--- config.mk ---
export PLATFORM = asap7
export DESIGN_NAME = int_adder_driver
export DESIGN_NICKNAME = d
export VERILOG_FILES = /design/src/rtl/int_adder_driver.sv
export SDC_FILE = /design/constraint.sdc
export NUM_CORES = 1
export LEC_CHECK = 0
export ABC_AREA = 1
export BUFFER_PORTS_ARGS = -buffer_cell BUFx2_ASAP7_75t_R
export CAP_MARGIN = 30
export CORE_MARGIN = 2
export CORE_UTILIZATION = 55
export CORNER = WC
export DETAILED_ROUTE_END_ITERATION = 6
export PLACE_DENSITY_LB_ADDON = 0.12
export SYNTH_ARGS = -nofsm -noshare
export SYNTH_HDL_FRONTEND = slang
export SYNTH_SLANG_ARGS = --single-unit
export TNS_END_PERCENT = 10
--- constraint.sdc ---
# times in ps, capacitances in fF
create_clock -name clk -period 580 [get_ports clk]
set_input_delay 29 -clock clk [delete_from_list [all_inputs] [get_ports clk]]
set_output_delay 29 -clock clk [all_outputs]
set_load 2 [all_outputs]
--- src/rtl/int_adder_driver.sv ---
// Clocked valid/ready bridge around a dual-rail ripple adder, FP (RZ) or TP (transition) encoding.
// Define INT_ADDER_DRIVER_SYNC_EN to pass the returned rails through two-flop synchronisers.
module int_adder_driver #(
  parameter ENC = "TP",
  parameter int WIDTH = 1,
  parameter int TIMEOUT = 64
) (
  input  logic                 clk,
  input  logic                 rst,
  input  logic                 in_valid,
  output logic                 in_ready,
  input  logic [WIDTH-1:0]     in_a,
  input  logic [WIDTH-1:0]     in_b,
  input  logic                 in_c,
  output logic                 out_valid,
  input  logic                 out_ready,
  output logic [WIDTH-1:0]     out_s,
  output logic                 out_c,
  output logic                 out_err,
  output logic                 en,
  output logic [WIDTH*2-1:0]   a_dr,
  output logic [WIDTH*2-1:0]   b_dr,
  output logic [1:0]           c_in_dr,
  input  logic [WIDTH*2-1:0]   s_dr,
  input  logic [1:0]           c_out_dr
);
  localparam int RAIL_NUM = 2;
  localparam int RW = (WIDTH + 1) * RAIL_NUM;
  localparam bit IS_FP = (ENC == "FP");
  localparam int CW = $clog2(TIMEOUT);
  localparam logic [CW-1:0] CNT_MAX = CW'(TIMEOUT - 1);

  localparam logic [1:0] ST_IDLE = 2'd0;
  localparam logic [1:0] ST_EVAL = 2'd1;
  localparam logic [1:0] ST_RTZ  = 2'd2;
  localparam logic [1:0] ST_HOLD = 2'd3;

  if (ENC != "FP" && ENC != "TP") begin : g_bad_enc
    $error("int_adder_driver: ENC must be \"FP\" or \"TP\"");
  end
  if (TIMEOUT < 2) begin : g_bad_timeout
    $error("int_adder_driver: TIMEOUT must be at least 2");
  end

  logic [1:0]            state_q, state_d;
  logic [WIDTH*2-1:0]    a_dr_q, a_dr_d, b_dr_q, b_dr_d;
  logic [1:0]            c_in_dr_q, c_in_dr_d;
  logic [RW-1:0]         ref_q, ref_d;
  logic [CW-1:0]         cnt_q, cnt_d;
  logic [WIDTH-1:0]      out_s_q, out_s_d;
  logic                  out_c_q, out_c_d, out_err_q, out_err_d;
  logic                  en_q, en_d;
  logic [RW-1:0]         ret, diff;
  logic [WIDTH:0]        val;
  logic [1:0]            pair;
  logic                  done, illegal, ret_zero, timeout, leave_eval;

`ifdef INT_ADDER_DRIVER_SYNC_EN
  logic [RW-1:0] sync1_q, sync1_d, sync2_q, sync2_d;
  always_comb begin
    sync1_d = {c_out_dr, s_dr};
    sync2_d = sync1_q;
  end
  always_ff @(posedge clk) begin
    if (rst) begin
      sync1_q <= '0;
      sync2_q <= '0;
    end else begin
      sync1_q <= sync1_d;
      sync2_q <= sync2_d;
    end
  end
  assign ret = sync2_q;
`else
  assign ret = {c_out_dr, s_dr};
`endif

  // FP looks at the rails themselves; TP looks at which rails toggled since the last result.
  assign diff = IS_FP ? ret : (ret ^ ref_q);
  assign ret_zero = (ret == '0);
  assign timeout = (cnt_q == CNT_MAX);

  always_comb begin
    done = 1'b1;
    illegal = 1'b0;
    val = '0;
    pair = '0;
    for (int i = 0; i <= WIDTH; i++) begin
      pair = diff[RAIL_NUM*i +: RAIL_NUM];
      done = done & (pair[1] ^ pair[0]);
      illegal = illegal | (&pair);
      val[i] = pair[1];
    end
  end

  always_comb begin
    state_d = state_q;
    a_dr_d = a_dr_q;
    b_dr_d = b_dr_q;
    c_in_dr_d = c_in_dr_q;
    ref_d = ref_q;
    out_s_d = out_s_q;
    out_c_d = out_c_q;
    out_err_d = out_err_q;
    en_d = 1'b1;
    leave_eval = 1'b0;
    case (state_q)
      ST_IDLE: begin
        if (in_valid) begin
          state_d = ST_EVAL;
          for (int i = 0; i < WIDTH; i++) begin
            if (IS_FP) begin
              a_dr_d[RAIL_NUM*i +: RAIL_NUM] = in_a[i] ? 2'b10 : 2'b01;
              b_dr_d[RAIL_NUM*i +: RAIL_NUM] = in_b[i] ? 2'b10 : 2'b01;
            end else begin
              a_dr_d[RAIL_NUM*i+1] = a_dr_q[RAIL_NUM*i+1] ^ in_a[i];
              a_dr_d[RAIL_NUM*i]   = a_dr_q[RAIL_NUM*i] ^ ~in_a[i];
              b_dr_d[RAIL_NUM*i+1] = b_dr_q[RAIL_NUM*i+1] ^ in_b[i];
              b_dr_d[RAIL_NUM*i]   = b_dr_q[RAIL_NUM*i] ^ ~in_b[i];
            end
          end
          if (IS_FP) begin
            c_in_dr_d = in_c ? 2'b10 : 2'b01;
          end else begin
            c_in_dr_d = c_in_dr_q ^ {in_c, ~in_c};
          end
        end
      end
      ST_EVAL: begin
        if (illegal) begin
          out_err_d = 1'b1;
          leave_eval = 1'b1;
        end else if (done) begin
          out_s_d = val[WIDTH-1:0];
          out_c_d = val[WIDTH];
          out_err_d = 1'b0;
          leave_eval = 1'b1;
        end else if (timeout) begin
          out_err_d = 1'b1;
          leave_eval = 1'b1;
        end
        // FP always returns to zero so the adder can clear, even after an error.
        if (leave_eval) begin
          if (IS_FP) begin
            a_dr_d = '0;
            b_dr_d = '0;
            c_in_dr_d = '0;
            state_d = ST_RTZ;
          end else begin
            ref_d = ret;
            state_d = ST_HOLD;
          end
        end
      end
      ST_RTZ: begin
        if (ret_zero) begin
          state_d = ST_HOLD;
        end else if (timeout) begin
          out_err_d = 1'b1;
          state_d = ST_HOLD;
        end
      end
      default: begin
        if (out_ready) state_d = ST_IDLE;
      end
    endcase
    if (state_d != state_q) begin
      cnt_d = '0;
    end else if ((state_q == ST_EVAL || state_q == ST_RTZ) && !timeout) begin
      cnt_d = cnt_q + 1'b1;
    end else begin
      cnt_d = cnt_q;
    end
  end

  always_ff @(posedge clk) begin
    if (rst) begin
      state_q   <= ST_IDLE;
      a_dr_q    <= '0;
      b_dr_q    <= '0;
      c_in_dr_q <= '0;
      ref_q     <= '0;
      cnt_q     <= '0;
      out_s_q   <= '0;
      out_c_q   <= 1'b0;
      out_err_q <= 1'b0;
      en_q      <= 1'b0;
    end else begin
      state_q   <= state_d;
      a_dr_q    <= a_dr_d;
      b_dr_q    <= b_dr_d;
      c_in_dr_q <= c_in_dr_d;
      ref_q     <= ref_d;
      cnt_q     <= cnt_d;
      out_s_q   <= out_s_d;
      out_c_q   <= out_c_d;
      out_err_q <= out_err_d;
      en_q      <= en_d;
    end
  end

  assign in_ready  = (state_q == ST_IDLE);
  assign out_valid = (state_q == ST_HOLD);
  assign out_s     = out_s_q;
  assign out_c     = out_c_q;
  assign out_err   = out_err_q;
  assign en        = en_q;
  assign a_dr      = a_dr_q;
  assign b_dr      = b_dr_q;
  assign c_in_dr   = c_in_dr_q;
endmodule

**Word-level counts from Yosys, hierarchy flattened**

Index checks and enable logic that the tools add are counted.

- Bits in registers: 22
- Output and inout port bits: 12
- Word-level logic and storage cells: 60

- Add/sub/neg operators: 1
- Equal/unequal tests: 6
- Muxes and demuxes: 16
- Bitwise operators: 14
- Reductions and logical operators: 13

Operator list:

| operator | count |
|---|---|
| $mux 2 | 5 |
| $reduce_and 2->1 | 5 |
| $mux 1 | 9 |
| $add 6x1->6 const B | 1 |
| $eq 6x6->1 const B | 1 |
| $pmux 2 s3 | 1 |
| $xor 1x1->1 | 6 |
| $eq 2x2->1 const B | 2 |
| $logic_not 4->1 | 1 |
| $not 1->1 | 4 |
| $xor 4x4->4 | 1 |
| $reduce_and 3->1 | 1 |
| $eq 2x1->1 const B | 1 |
| $logic_not 2->1 | 1 |
| $ne 2x2->1 | 1 |
| $ne 2x2->1 const B | 1 |
| $pmux 1 s2 | 1 |
| $reduce_bool 2->1 | 1 |
| $reduce_or 2->1 | 1 |
| $xor 2x2->2 | 1 |
| $and 1x1->1 | 1 |
| $logic_and 1x1->1 | 1 |
| $logic_not 1->1 | 1 |
| $logic_or 1x1->1 | 1 |
| $or 1x1->1 | 1 |

**Depth between registers and ports, before layout**

Gate-level depths: netlist of run 1.

- Depth in word-level cells: 10
- Depth in mapped cells: 9
- Depth with buffers taken out: 8

**Worst setup path after synthesis of run 1**

OpenSTA, ideal clock, no wires.

- Path kind: reg-to-reg
- Start: register cnt_q[0]
- End: register ref_q[0]
- Data arrival time: 333.0 ps
- Required time: 550.0 ps
- Setup slack: 217.0 ps
- Cell stages (with the launch flop): 7
- Buffers on the path: 0
- Period minus slack after synthesis: 363.0 ps
- Cell sequence: DFFHQNx1 -> NOR2x2 -> NAND3x1 -> NAND3x1 -> OAI21x1 -> AND2x2 -> NOR2x2

- Cells in the longest elaborated chain, start to end: 6

Ends and longest elaborated chain:

| what | line | RTL |
|---|---|---|
| start, declared | 49 | `logic [CW-1:0] cnt_q, cnt_d;` |
| start signal, assigned | 194 | `cnt_q <= cnt_d;` |
| $eq 6x6->1 | 81 | `assign timeout = (cnt_q == CNT_MAX);` |
| $mux 1 | 138 | `end else if (timeout) begin` |
| $mux 1 | 133 | `end else if (done) begin` |
| $mux 1 | 130 | `if (illegal) begin` |
| $mux 1 | 107 | `case (state_q)` |
| $reduce_and 2->1 (no line) | -- |  |
| end signal, assigned | 193 | `ref_q <= ref_d;` |
| end, declared | 48 | `logic [RW-1:0] ref_q, ref_d;` |

No other way between the ends. The select of a mux whose other input is x is not followed.
A chain may end at the register's enable or synchronous reset.

**Final worst setup path of run 1**

- Start: register state_q[1]
- End: register cnt_q[1]

- Cells in the longest elaborated chain, start to end: 5
- Elaborated cells on any way between the ends: 13
- Classes of those cells: eq/ne: 3; mux: 6; reduce/logical: 4

Ends and longest elaborated chain:

| what | line | RTL |
|---|---|---|
| start, declared | 45 | `logic [1:0] state_q, state_d;` |
| start signal, assigned | 189 | `state_q <= state_d;` |
| $mux 2 | 158 | `end else if (timeout) begin` |
| $mux 2 | 156 | `if (ret_zero) begin` |
| $pmux 2 s3 | 107 |  |
| $ne 2x2->1 | 167 | `if (state_d != state_q) begin` |
| $reduce_or 2->1 (no line) | -- |  |

Parallel ways exist; a longest one is shown, timed or not.

==> results of run 1 <==
==> cells in the final DEF (no fill, tap or decap) <==
| cell | Yosys | routed |
|---|---|---|
| AND2x2_ASAP7_75t_R | 5 | 5 |
| AND3x1_ASAP7_75t_R | 10 | 10 |
| AO21x1_ASAP7_75t_R | 9 | 9 |
| AO32x1_ASAP7_75t_R | 1 | 1 |
| AOI211x1_ASAP7_75t_R | 1 | 1 |
| AOI21x1_ASAP7_75t_R | 4 | 4 |
| AOI22x1_ASAP7_75t_R | 1 | 1 |
| BUFx2_ASAP7_75t_R | 1 | 32 |
| BUFx4f_ASAP7_75t_R | 1 | 1 |
| DFFHQNx1_ASAP7_75t_R | 22 | 22 |
| INVx1_ASAP7_75t_R | 25 | 25 |
| NAND2x1_ASAP7_75t_R | 9 | 9 |
| NAND2x2_ASAP7_75t_R | 1 | 1 |
| NAND3x1_ASAP7_75t_R | 2 | 2 |
| NOR2x1_ASAP7_75t_R | 10 | 10 |
| NOR2x2_ASAP7_75t_R | 8 | 8 |
| NOR3x1_ASAP7_75t_R | 5 | 5 |
| OA21x2_ASAP7_75t_R | 1 | 1 |
| OAI21x1_ASAP7_75t_R | 10 | 10 |
| OAI22x1_ASAP7_75t_R | 2 | 2 |
| OR3x1_ASAP7_75t_R | 8 | 8 |
| XNOR2x1_ASAP7_75t_R | 1 | 1 |
| XNOR2x2_ASAP7_75t_R | 5 | 5 |
| XOR2x2_ASAP7_75t_R | 8 | 8 |
==> how the worst max path moves through the flow <==
| stage | start | endpoint | cells after the start |
|---|---|---|---|
| after floorplan | cnt_q[0] | ref_q[0] | 6 |
| after global placement | state_q[1] | cnt_q[1] | 8 |
| after detailed placement | state_q[1] | cnt_q[1] | 8 |
| after CTS | cnt_q[0] | ref_q[0] | 6 |
| after global routing | cnt_q[0] | ref_q[2] | 6 |
| final | state_q[1] | cnt_q[1] | 8 |
==> registers in the layout, summed over array words and instances, names as in the netlist, 2 cells and up <==
register and count:
a_dr 2, b_dr 2, c_in_dr 2, ref_q 4, cnt_q 6, state_q 2
==> cells by family (layout without fill, tap and decap cells) <==
family / after synthesis / in the layout / synth area share
buffers and inverters: 28 / 58 / 0.07341
XOR/XNOR: 14 / 14 / 0.1161
AO/OA/AOI/OAI: 29 / 29 / 0.1670
flip-flops: 22 / 22 / 0.3296
AND/OR/NAND/NOR: 58 / 58 / 0.3139
==> timing repair <==
action                     in CTS  in global routing
hold endpoints to repair        6                  0
hold buffers                    7                  0
setup endpoints to repair       0                  0
==> area by class of cell <==
type | count | area share
Tap cell | 42 | 0.05371
Sequential cell | 22 | 0.2813
Multi-Input combinational cell | 101 | 0.5096
Clock buffer | 4 | 0.01471
Timing Repair Buffer | 29 | 0.09271
Inverter | 25 | 0.04795
==> report_power, final <==
part / total [mW] / internal (mW) / switching [mW]
Sequential: 0.0545 / 0.0476 / 0.00688
Combinational: 0.0820 / 0.0384 / 0.0434
Clock: 0.0174 / 0.00662 / 0.0108
==> through the flow <==
step / setup WS, ps / hold slack (ps) / area, um^2 / utilization
finish: 179.2 / 5.098 / 22.80 / 0.6833
global route: 163.0 / 0.6059 / 22.80 / 0.6833
CTS: 179.1 / 4.747 / 22.80 / 0.6833
detailed placement: 189.6 / 57.44 / 21.96 / 0.6579
global placement: 192.7 / 56.90 / 21.96 / 0.6579
floorplan: 217.0 / 20.32 / 19.46 / -
==> critical path, cell delays in order, from the launching register on <==
cell and delay [ps]:
DFFHQNx1_ASAP7_75t_R 130, INVx1_ASAP7_75t_R 41, NOR2x2_ASAP7_75t_R 39, NOR2x1_ASAP7_75t_R 39
INVx1_ASAP7_75t_R 36, NAND2x2_ASAP7_75t_R 28, OAI21x1_ASAP7_75t_R 27, NAND2x1_ASAP7_75t_R 22
NOR3x1_ASAP7_75t_R 22
==> layer usage <==
metal,global-route usage,part of all wire,vias to the layer above
M1,-,-,543
M2,0.09368,0.40,681
M3,0.08165,0.49,65
M4,0.01475,0.076,13
M5,0.01334,0.028,0
M6,0,0,0
M7,0,0,-
==> results.txt, run 1 <==
The flow ran to the end, and the final reports show no timing, DRC or antenna violations. Setup repair after global routing left no endpoint under its margin. The worst register-to-register path ends at cnt_q[1].

The cell taking the most area after synthesis is DFFHQNx1_ASAP7_75t_R. The worst register-to-register path begins at state_q[1]. Counting I/O delays and the setup requirement, the final critical path takes 400.8 ps. The worst hold path passes through 3 cells. No sink is reached through more buffers than the 2 on the longest clock path. The run gives 6.415 um^2 as the area occupied by registers.

The total area inside the core boundary comes to 33.37 um^2. The logs give 545 um for the first-pass GRT wire length and 0 for the final number of hold-violating endpoints. Detailed placement ended at an HPWL of 263.5 um. The run gives 0 as the final antenna diode count. After detailed routing, the average wire length per cell comes to 1.417 um.

Critical setup path kind: flip-flop to flip-flop. Ranked by instance count, the synthesized netlist is headed by 25 x INVx1_ASAP7_75t_R, 22 x DFFHQNx1_ASAP7_75t_R, 10 x AND3x1_ASAP7_75t_R, 10 x NOR2x1_ASAP7_75t_R, 10 x OAI21x1_ASAP7_75t_R. The routed design uses 155 um of M3 wire. Ranked by total cell area, the synthesized netlist is headed by DFFHQNx1_ASAP7_75t_R 33%, XOR2x2_ASAP7_75t_R 6.6%, NOR2x2_ASAP7_75t_R 6.0%, OAI21x1_ASAP7_75t_R 6.0%, INVx1_ASAP7_75t_R 5.6%. The tools report the final wirelength as 316 um. Post-cts sizing count: 0. Summed over all layers, the global routing overflow is 0.

The logs give 73 ps for the insertion delay of the later-clocked pin in the worst-skew pair and 21 for the row count. The share of the clock period used by the worst path is 0.6910, and the highest attainable clock frequency is 2495 MHz. The total routing usage reported by global routing was 0.04186; the die extent in y was 9.948 um.

The remaining max-slew budget at the tightest pin is 0.3932, and the synthesized net count is 162. During placement, the flow inserted port buffers numbering 22. Entering global routing, the biggest net connects 14 pins. The tools report the number of filler cells placed in the layout as 180. The CTS H-tree depth was 1; the number of cell instances on the worst register-to-register path was 8.

The floorplan step defined a die boundary enclosing 98.96 um^2. Compared with the post-synthesis result, the final layout area differs by 17.16%. Nature of the critical path startpoint: a flip-flop. On the final layout, the worst clock skew is 6.826 ps.

The proportion of layout cells with a drive suffix above 1 came out at 0.3370. The number of different library cells used by synthesis comes to 25. The count of max-cap constraint violations was 0; the clock-pin transition on the worst setup and hold timing paths was 59 ps.

In this run the count of I/O pins placed on the die edge is 23. The count of final setup violators came out at 0. VDD sags by at most 3.766 mV.

The logs give 0.4832 for the routability-driven placement congestion ratio and 179 ps for the setup slack of the worst register-to-register path. The vias per cell is 5.839. The detail route stage leaves a number of antenna-violating nets equal to 0.

Of all nets on the critical path, the largest fanout is 7. In this run, CTS created clock tree buffers numbering 3. In this run the post-CTS setup repair buffer count came out at 0. The tree is rooted in a BUFx2_ASAP7_75t_R. Power comes to 0.1539 mW.

TritonCTS built the clock tree. At the pin with the least slew margin, the transition time is 194.2 ps. The run gives 1 as the number of warnings issued by yosys. The logs give 1267 for the via count of the first global-routing pass and 0 ps for the final sum of negative setup slack. The combined area of the multi-input logic cells came out at 11.62 um^2. Dominant synthesized flop cell: DFFHQNx1_ASAP7_75t_R. The number of pins with negative max-slew slack in the final report is 0, and the number of standard cells in the layout, taps in and fillers out is 223. For the TritonCTS sink count, the log shows 22. STA classifies the critical path endpoint as a flip-flop. The DRC marker count from the first detailed-route iteration is 7, and the power per cell area is 6749 nW/um^2. Summed over all cells, the static leakage comes to 241.7 nW. After synthesis the netlist holds a flip-flop and latch count of 22. The die outline width is 9.948 um, and the wire length on M2 is 127 um. Counting tap cells, the placed design contains a total of 212 instances. For this run, design rule violations remaining after detail routing come to 0. The fraction of synthesis flops using an asynchronous set or reset pin is 0.

The logs give 193 for the total number of nets in the final design and 636 ps for the data required time at the worst endpoint. Kind of path behind the tightest hold check: input port to flip-flop. A synthesized cell averages 0.1289 um^2. Wire segments on M4 add up to 24 um in the final route.

Synthesis produced 151 cells. The initial cell density of the core came out at 0.5832. Hold path endpoint: b_dr[1]. The most used standard cell by instance count after synthesis was INVx1_ASAP7_75t_R.

The routed layout has 1302 vias. The netlist area before placement is 19.46 um^2, and the data arrival time of the critical path is 457 ps. The detailed-router iteration count before antenna repair was 3. For the share of synthesized area occupied by flip-flops and latches, the log shows 0.3296. The worst hold path begins at in_b. The area share of the largest cell type after synthesis was 0.3296.
Power figures use the tool's default switching activity.
==> run 2, diff against run 1 <==
--- a/config.mk
+++ b/config.mk
@@ -5,11 +5,11 @@
 export SDC_FILE = /design/constraint.sdc
 export NUM_CORES = 1
 export LEC_CHECK = 0
-export ABC_AREA = 1
+export ABC_AREA = 0
 export BUFFER_PORTS_ARGS = -buffer_cell BUFx2_ASAP7_75t_R
 export CAP_MARGIN = 30
 export CORE_MARGIN = 2
-export CORE_UTILIZATION = 55
+export CORE_UTILIZATION = 50
 export CORNER = WC
 export DETAILED_ROUTE_END_ITERATION = 6
 export PLACE_DENSITY_LB_ADDON = 0.12
==> constraint.sdc (replaced) <==
# times in ps, capacitances in fF
create_clock -name clk -period 320 [get_ports clk]
set_input_delay 16 -clock clk [delete_from_list [all_inputs] [get_ports clk]]
set_output_delay 16 -clock clk [all_outputs]
set_load 2 [all_outputs]
==> run 2 against run 1 <==
  * The flow now finishes with violations (negative setup slack)
  * Clock skew grew 2.6 ps
  * First-iteration DRC count grew 86%
  * Sequential cell count is the same
  * Combinational power grew 100%
  * Wire length grew 8.9%
  * Register-to-register slack lost 250 ps
  * Critical path depth shrank 2
  * Synthesized area shrank 8.5%
  * Final area grew 3.9%
  * Highest routed layer unchanged
==> results.txt, run 2 <==
The run finished, with violations left. The final reports fail on negative setup slack. Top cell types by occurrence after synthesis: 22 x DFFHQNx1_ASAP7_75t_R, 22 x INVx1_ASAP7_75t_R, 14 x AND3x1_ASAP7_75t_R (was 25 x INVx1_ASAP7_75t_R, 22 x DFFHQNx1_ASAP7_75t_R, 10 x AND3x1_ASAP7_75t_R, 10 x NOR2x1_ASAP7_75t_R, 10 x OAI21x1_ASAP7_75t_R). The hold path endpoint is b_dr[0] (was b_dr[1]). The antenna violation net count after detailed routing was 0 (unchanged); the detailed-router iteration count before antenna repair was 2 (was 3). The clock-pin transition on the worst setup and hold timing paths came out at 64 ps (was 59 ps).

The library cell used as clock root buffer is BUFx2_ASAP7_75t_R (unchanged). The via count of the first global-routing pass came out at 1349 (was 1267). Area of placed instances: 21.97 um^2 (was 21.96 um^2).

The power per cell area came out at 12440 nW/um^2 (was 6749 nW/um^2). The highest attainable clock frequency came out at 2588 MHz (was 2495 MHz). The synthesized area per cell works out to 0.1299 um^2 (was 0.1289 um^2).

The vias after detailed routing was 1404 (was 1302); the final HPWL from detailed placement was 267.9 um (was 263.5 um). The final number of hold-violating endpoints came out at 0 (unchanged). The register bit count reported by yosys was 22 (unchanged); the switching part of the total power was 0.3515 (was 0.3966). For the worst IR drop on VDD, the log shows 8.230 mV (was 3.766 mV).

Total number of cells along the worst setup path: 6 (was 8). The worst hold margin was 13.59 ps (was 5.098 ps). The final antenna diode count is 0 (unchanged). Highest-count cells in the layout ignoring fill and taps: 67 x BUFx2_ASAP7_75t_R, 22 x INVx1_ASAP7_75t_R, 22 x DFFHQNx1_ASAP7_75t_R (was 32 x BUFx2_ASAP7_75t_R, 25 x INVx1_ASAP7_75t_R, 22 x DFFHQNx1_ASAP7_75t_R).

The time the final worst path needs with I/O delays and setup was 386.4 ps (was 400.8 ps); the share of power burned in combinational logic was 0.571 (was 0.533). The logs give 33.37 um^2 (unchanged) for the area of the core region and -66 ps (was 179 ps) for the setup slack of the worst register-to-register path. The tools report the DRC violations left as 0 (unchanged). The die outline width was 9.966 um (was 9.948 um). Share of the clock period used by the worst path: 1.208 (was 0.6910). The tools report the type of element capturing the critical path as a flip-flop (unchanged). The synthesized instance count is 137 (was 151), and the total die area is 99.32 um^2 (was 98.96 um^2).

The number of cell instances on the worst register-to-register path came out at 6 (was 8). The tools report the netlist area before placement as 17.80 um^2 (was 19.46 um^2). Dominant synthesized flop cell: DFFHQNx1_ASAP7_75t_R (unchanged). The tools report the capture instance of the worst register-to-register path as ref_q[3] (was cnt_q[1]). The logs give 3 (unchanged) for the number of buffers added by the clock tree synthesis step and 148 (was 162) for the synthesized net count. For the CTS H-tree depth, the log shows 1 (unchanged). The total power after layout came out at 0.2948 mW (was 0.1539 mW). The register containing the most flip-flops in the final layout was cnt_q (unchanged).

The maximum clock skew at final layout came out at 9.378 ps (was 6.826 ps). The startpoint of the most critical hold path is in_valid (was in_b). The master of the slowest instance on the critical path was DFFHQNx1_ASAP7_75t_R (unchanged). The startpoint of the lowest-slack register-to-register path is ref_q[2] (was state_q[1]). The critical-path maximum fanout is 4 (was 7), and the area occupied by registers is 6.415 um^2 (unchanged). The tools report the row count as 21 (unchanged). Total routing usage reported by global routing: 0.04312 (was 0.04186). The die extent in y works out to 9.966 um (was 9.948 um). The area share of the largest cell type after synthesis is 0.3604 (was 0.3296), and the placed instance count is 223 (was 212). The final setup slack of the worst path is -66.43 ps (was 179.2 ps).

For the setup slack after placement, the log shows -61.44 ps (was 189.6 ps). For the data required time at the worst endpoint, the log shows 396 ps (was 636 ps). The logs give 0.1036 mW (was 0.06104 mW) for the power dissipated by switching net loads and 0.097 (was 0.113) for the portion of total power attributed to the clock network. The share of synthesized area occupied by flip-flops and latches was 0.3604 (was 0.3296); the initial cell density of the core was 0.5334 (was 0.5832). Internal power contribution: 0.1909 mW (was 0.09262 mW). The total congestion overflow is 0 (unchanged), and the combined area of the multi-input logic cells is 9.579 um^2 (was 11.62 um^2).

The routability-driven placement congestion ratio is 0.5111 (was 0.4832), and the worst-margin pin slew is 130.2 ps (was 194.2 ps). The count of max-cap constraint violations is 0 (unchanged), and the number of buffers on the longest clock path is 2 (unchanged). For the total number of nets in the final design, the log shows 213 (was 193). The number of warnings issued by yosys is 1 (unchanged), and the top-level port count is 23 (unchanged).

Critical Path, Cell by Cell: XNOR2x2 > AO22x1 > AO221x2 > BUFx6f > AO21x1 > OA211x2 (was INVx1 > NOR2x2 > NOR2x1 > INVx1 > NAND2x2 > OAI21x1 > NAND2x1 > NOR3x1). Synth area leaders: DFFHQNx1_ASAP7_75t_R 36%, XNOR2x2_ASAP7_75t_R 8.1%, AND3x1_ASAP7_75t_R 6.9%, INVx1_ASAP7_75t_R 5.4%, AO21x1_ASAP7_75t_R 4.9% (was DFFHQNx1_ASAP7_75t_R 33%, XOR2x2_ASAP7_75t_R 6.6%, NOR2x2_ASAP7_75t_R 6.0%, OAI21x1_ASAP7_75t_R 6.0%, INVx1_ASAP7_75t_R 5.6%). The number of filler cells placed in the layout is 185 (was 180), and the layout overhead on the synthesized area is 33.09% (was 17.16%). The critical setup path kind was flip-flop to flip-flop (unchanged). The count of final setup violators came out at 17 (was 0). The cell taking the most area after synthesis is DFFHQNx1_ASAP7_75t_R (unchanged). The worst hold path stage count was 4 (was 3).

The data arrival time of the critical path came out at 462 ps (was 457 ps). TritonCTS built the clock tree. The run gives 344 um (was 316 um) as the final wirelength. The total non-filler cell area in the finished layout was 23.69 um^2 (was 22.80 um^2); the post-synthesis cell type count was 29 (was 25). The commonest non-fill, non-tap cell in the layout was BUFx2_ASAP7_75t_R (unchanged). Buffer and inverter count on the worst path: 1 (was 2). The number of standard cells in the layout, taps in and fillers out is 243 (was 223), and the proportion of layout cells with a drive suffix above 1 is 0.5124 (was 0.3370).

The final core utilization was 0.7099 (was 0.6833); the insertion delay of the later-clocked pin in the worst-skew pair was 73 ps (about the same). The logs give 15 (was 14) for the maximum number of pins on one net before global-route repair and 291.4 nW (was 241.7 nW) for the leakage power of the design. The kind of path behind the tightest hold check was input port to flip-flop (unchanged). The nature of the critical path startpoint was a flip-flop (unchanged).

Setup repair after global routing could not meet its margin everywhere. The fraction of synthesis flops using an asynchronous set or reset pin was 0 (unchanged); the remaining max-slew budget at the tightest pin was 0.5930 (was 0.3932). The post-detailed-route wirelength per cell works out to 1.416 um (was 1.417 um).

Vias per cell: 5.778 (was 5.839). The run gives 0.332 (was 0.354) as the fraction of power consumed by sequential logic. Largest stage delay on the critical path: 96 ps (was 130 ps). The first-pass GRT wire length came out at 570 um (was 545 um).

The number of flip-flops under the largest register name was 6 (unchanged). The critical path's top delay family is compound AO/OA/AOI/OAI gates (was simple AND/OR/NAND/NOR gates). Largest registers in the final layout: cnt_q (6), ref_q (4) (unchanged). The port buffer count is 22 (unchanged), and the final sum of negative setup slack is -774.0 ps (was 0 ps). The TritonCTS sink count was 22 (unchanged); the number of pins with negative max-slew slack in the final report was 0 (unchanged). The DRC marker count from the first detailed-route iteration came out at 13 (was 7).
==> run 2: routing by layer <==
metal / track usage / up-vias / wire length, um
M7: 0 / - / 0
M2: 0.08677 / 752 / 128
M3: 0.08990 / 56 / 176
M5: 0.01781 / 0 / 16
M6: 0 / 0 / 0
M4: 0.01466 / 19 / 23
M1: - / 577 / -
==> run 2: power groups by stage <==
stage / sequential (mW) / combinational, mW / clock [mW]
2_1_floorplan: 0.0996 / 0.126 / 0
3_3_place_gp: 0.101 / 0.153 / 0
3_5_place_dp: 0.101 / 0.155 / 0
4_1_cts: 0.0979 / 0.160 / 0.0286
5_1_grt: 0.0988 / 0.175 / 0.0310
6_report: 0.0978 / 0.168 / 0.0286
==> run 2: repair_timing <==
item                       CTS  global route
pin swaps                   10             2
hold buffers                12             1
cloned                       0             1
setup endpoints to repair   20            23
setup buffers                1             1
hold endpoints to repair     8             1
gates resized for setup      3             2
==> run 2: cells by family after synthesis <==
family / synth area share
flip-flops: 0.3604
XOR/XNOR: 0.1278
AO/OA/AOI/OAI: 0.1835
buffers and inverters: 0.1163
AND/OR/NAND/NOR: 0.2121
==> run 2: area by class of cell <==
class,instances,share of cell area
Multi-Input combinational cell,84,0.4043
Sequential cell,22,0.2708
Timing Repair Buffer,69,0.2203
Tap cell,42,0.05169
Inverter,22,0.04062
Clock buffer,3,0.009231
Clock inverter,1,0.003077
==> run 2: worst max-delay path by stage <==
stage,start,to,slack [ps]
final,ref_q[2],ref_q[3],-66
after global routing,ref_q[1],ref_q[0],-69
after CTS,ref_q[2],cnt_q[3],-63
after detailed placement,ref_q[2],cnt_q[3],-61
after global placement,ref_q[3],cnt_q[3],-60
after floorplan,ref_q[3],ref_q[1],-77
==> run 2: worst reg2reg max path: cells and delay by family, from the launching register on <==
kind | cells | stage delay, ps
buf+inv | 1 | 35
compound gates | 4 | 192
xor+xnor | 1 | 69
flops | 1 | 96
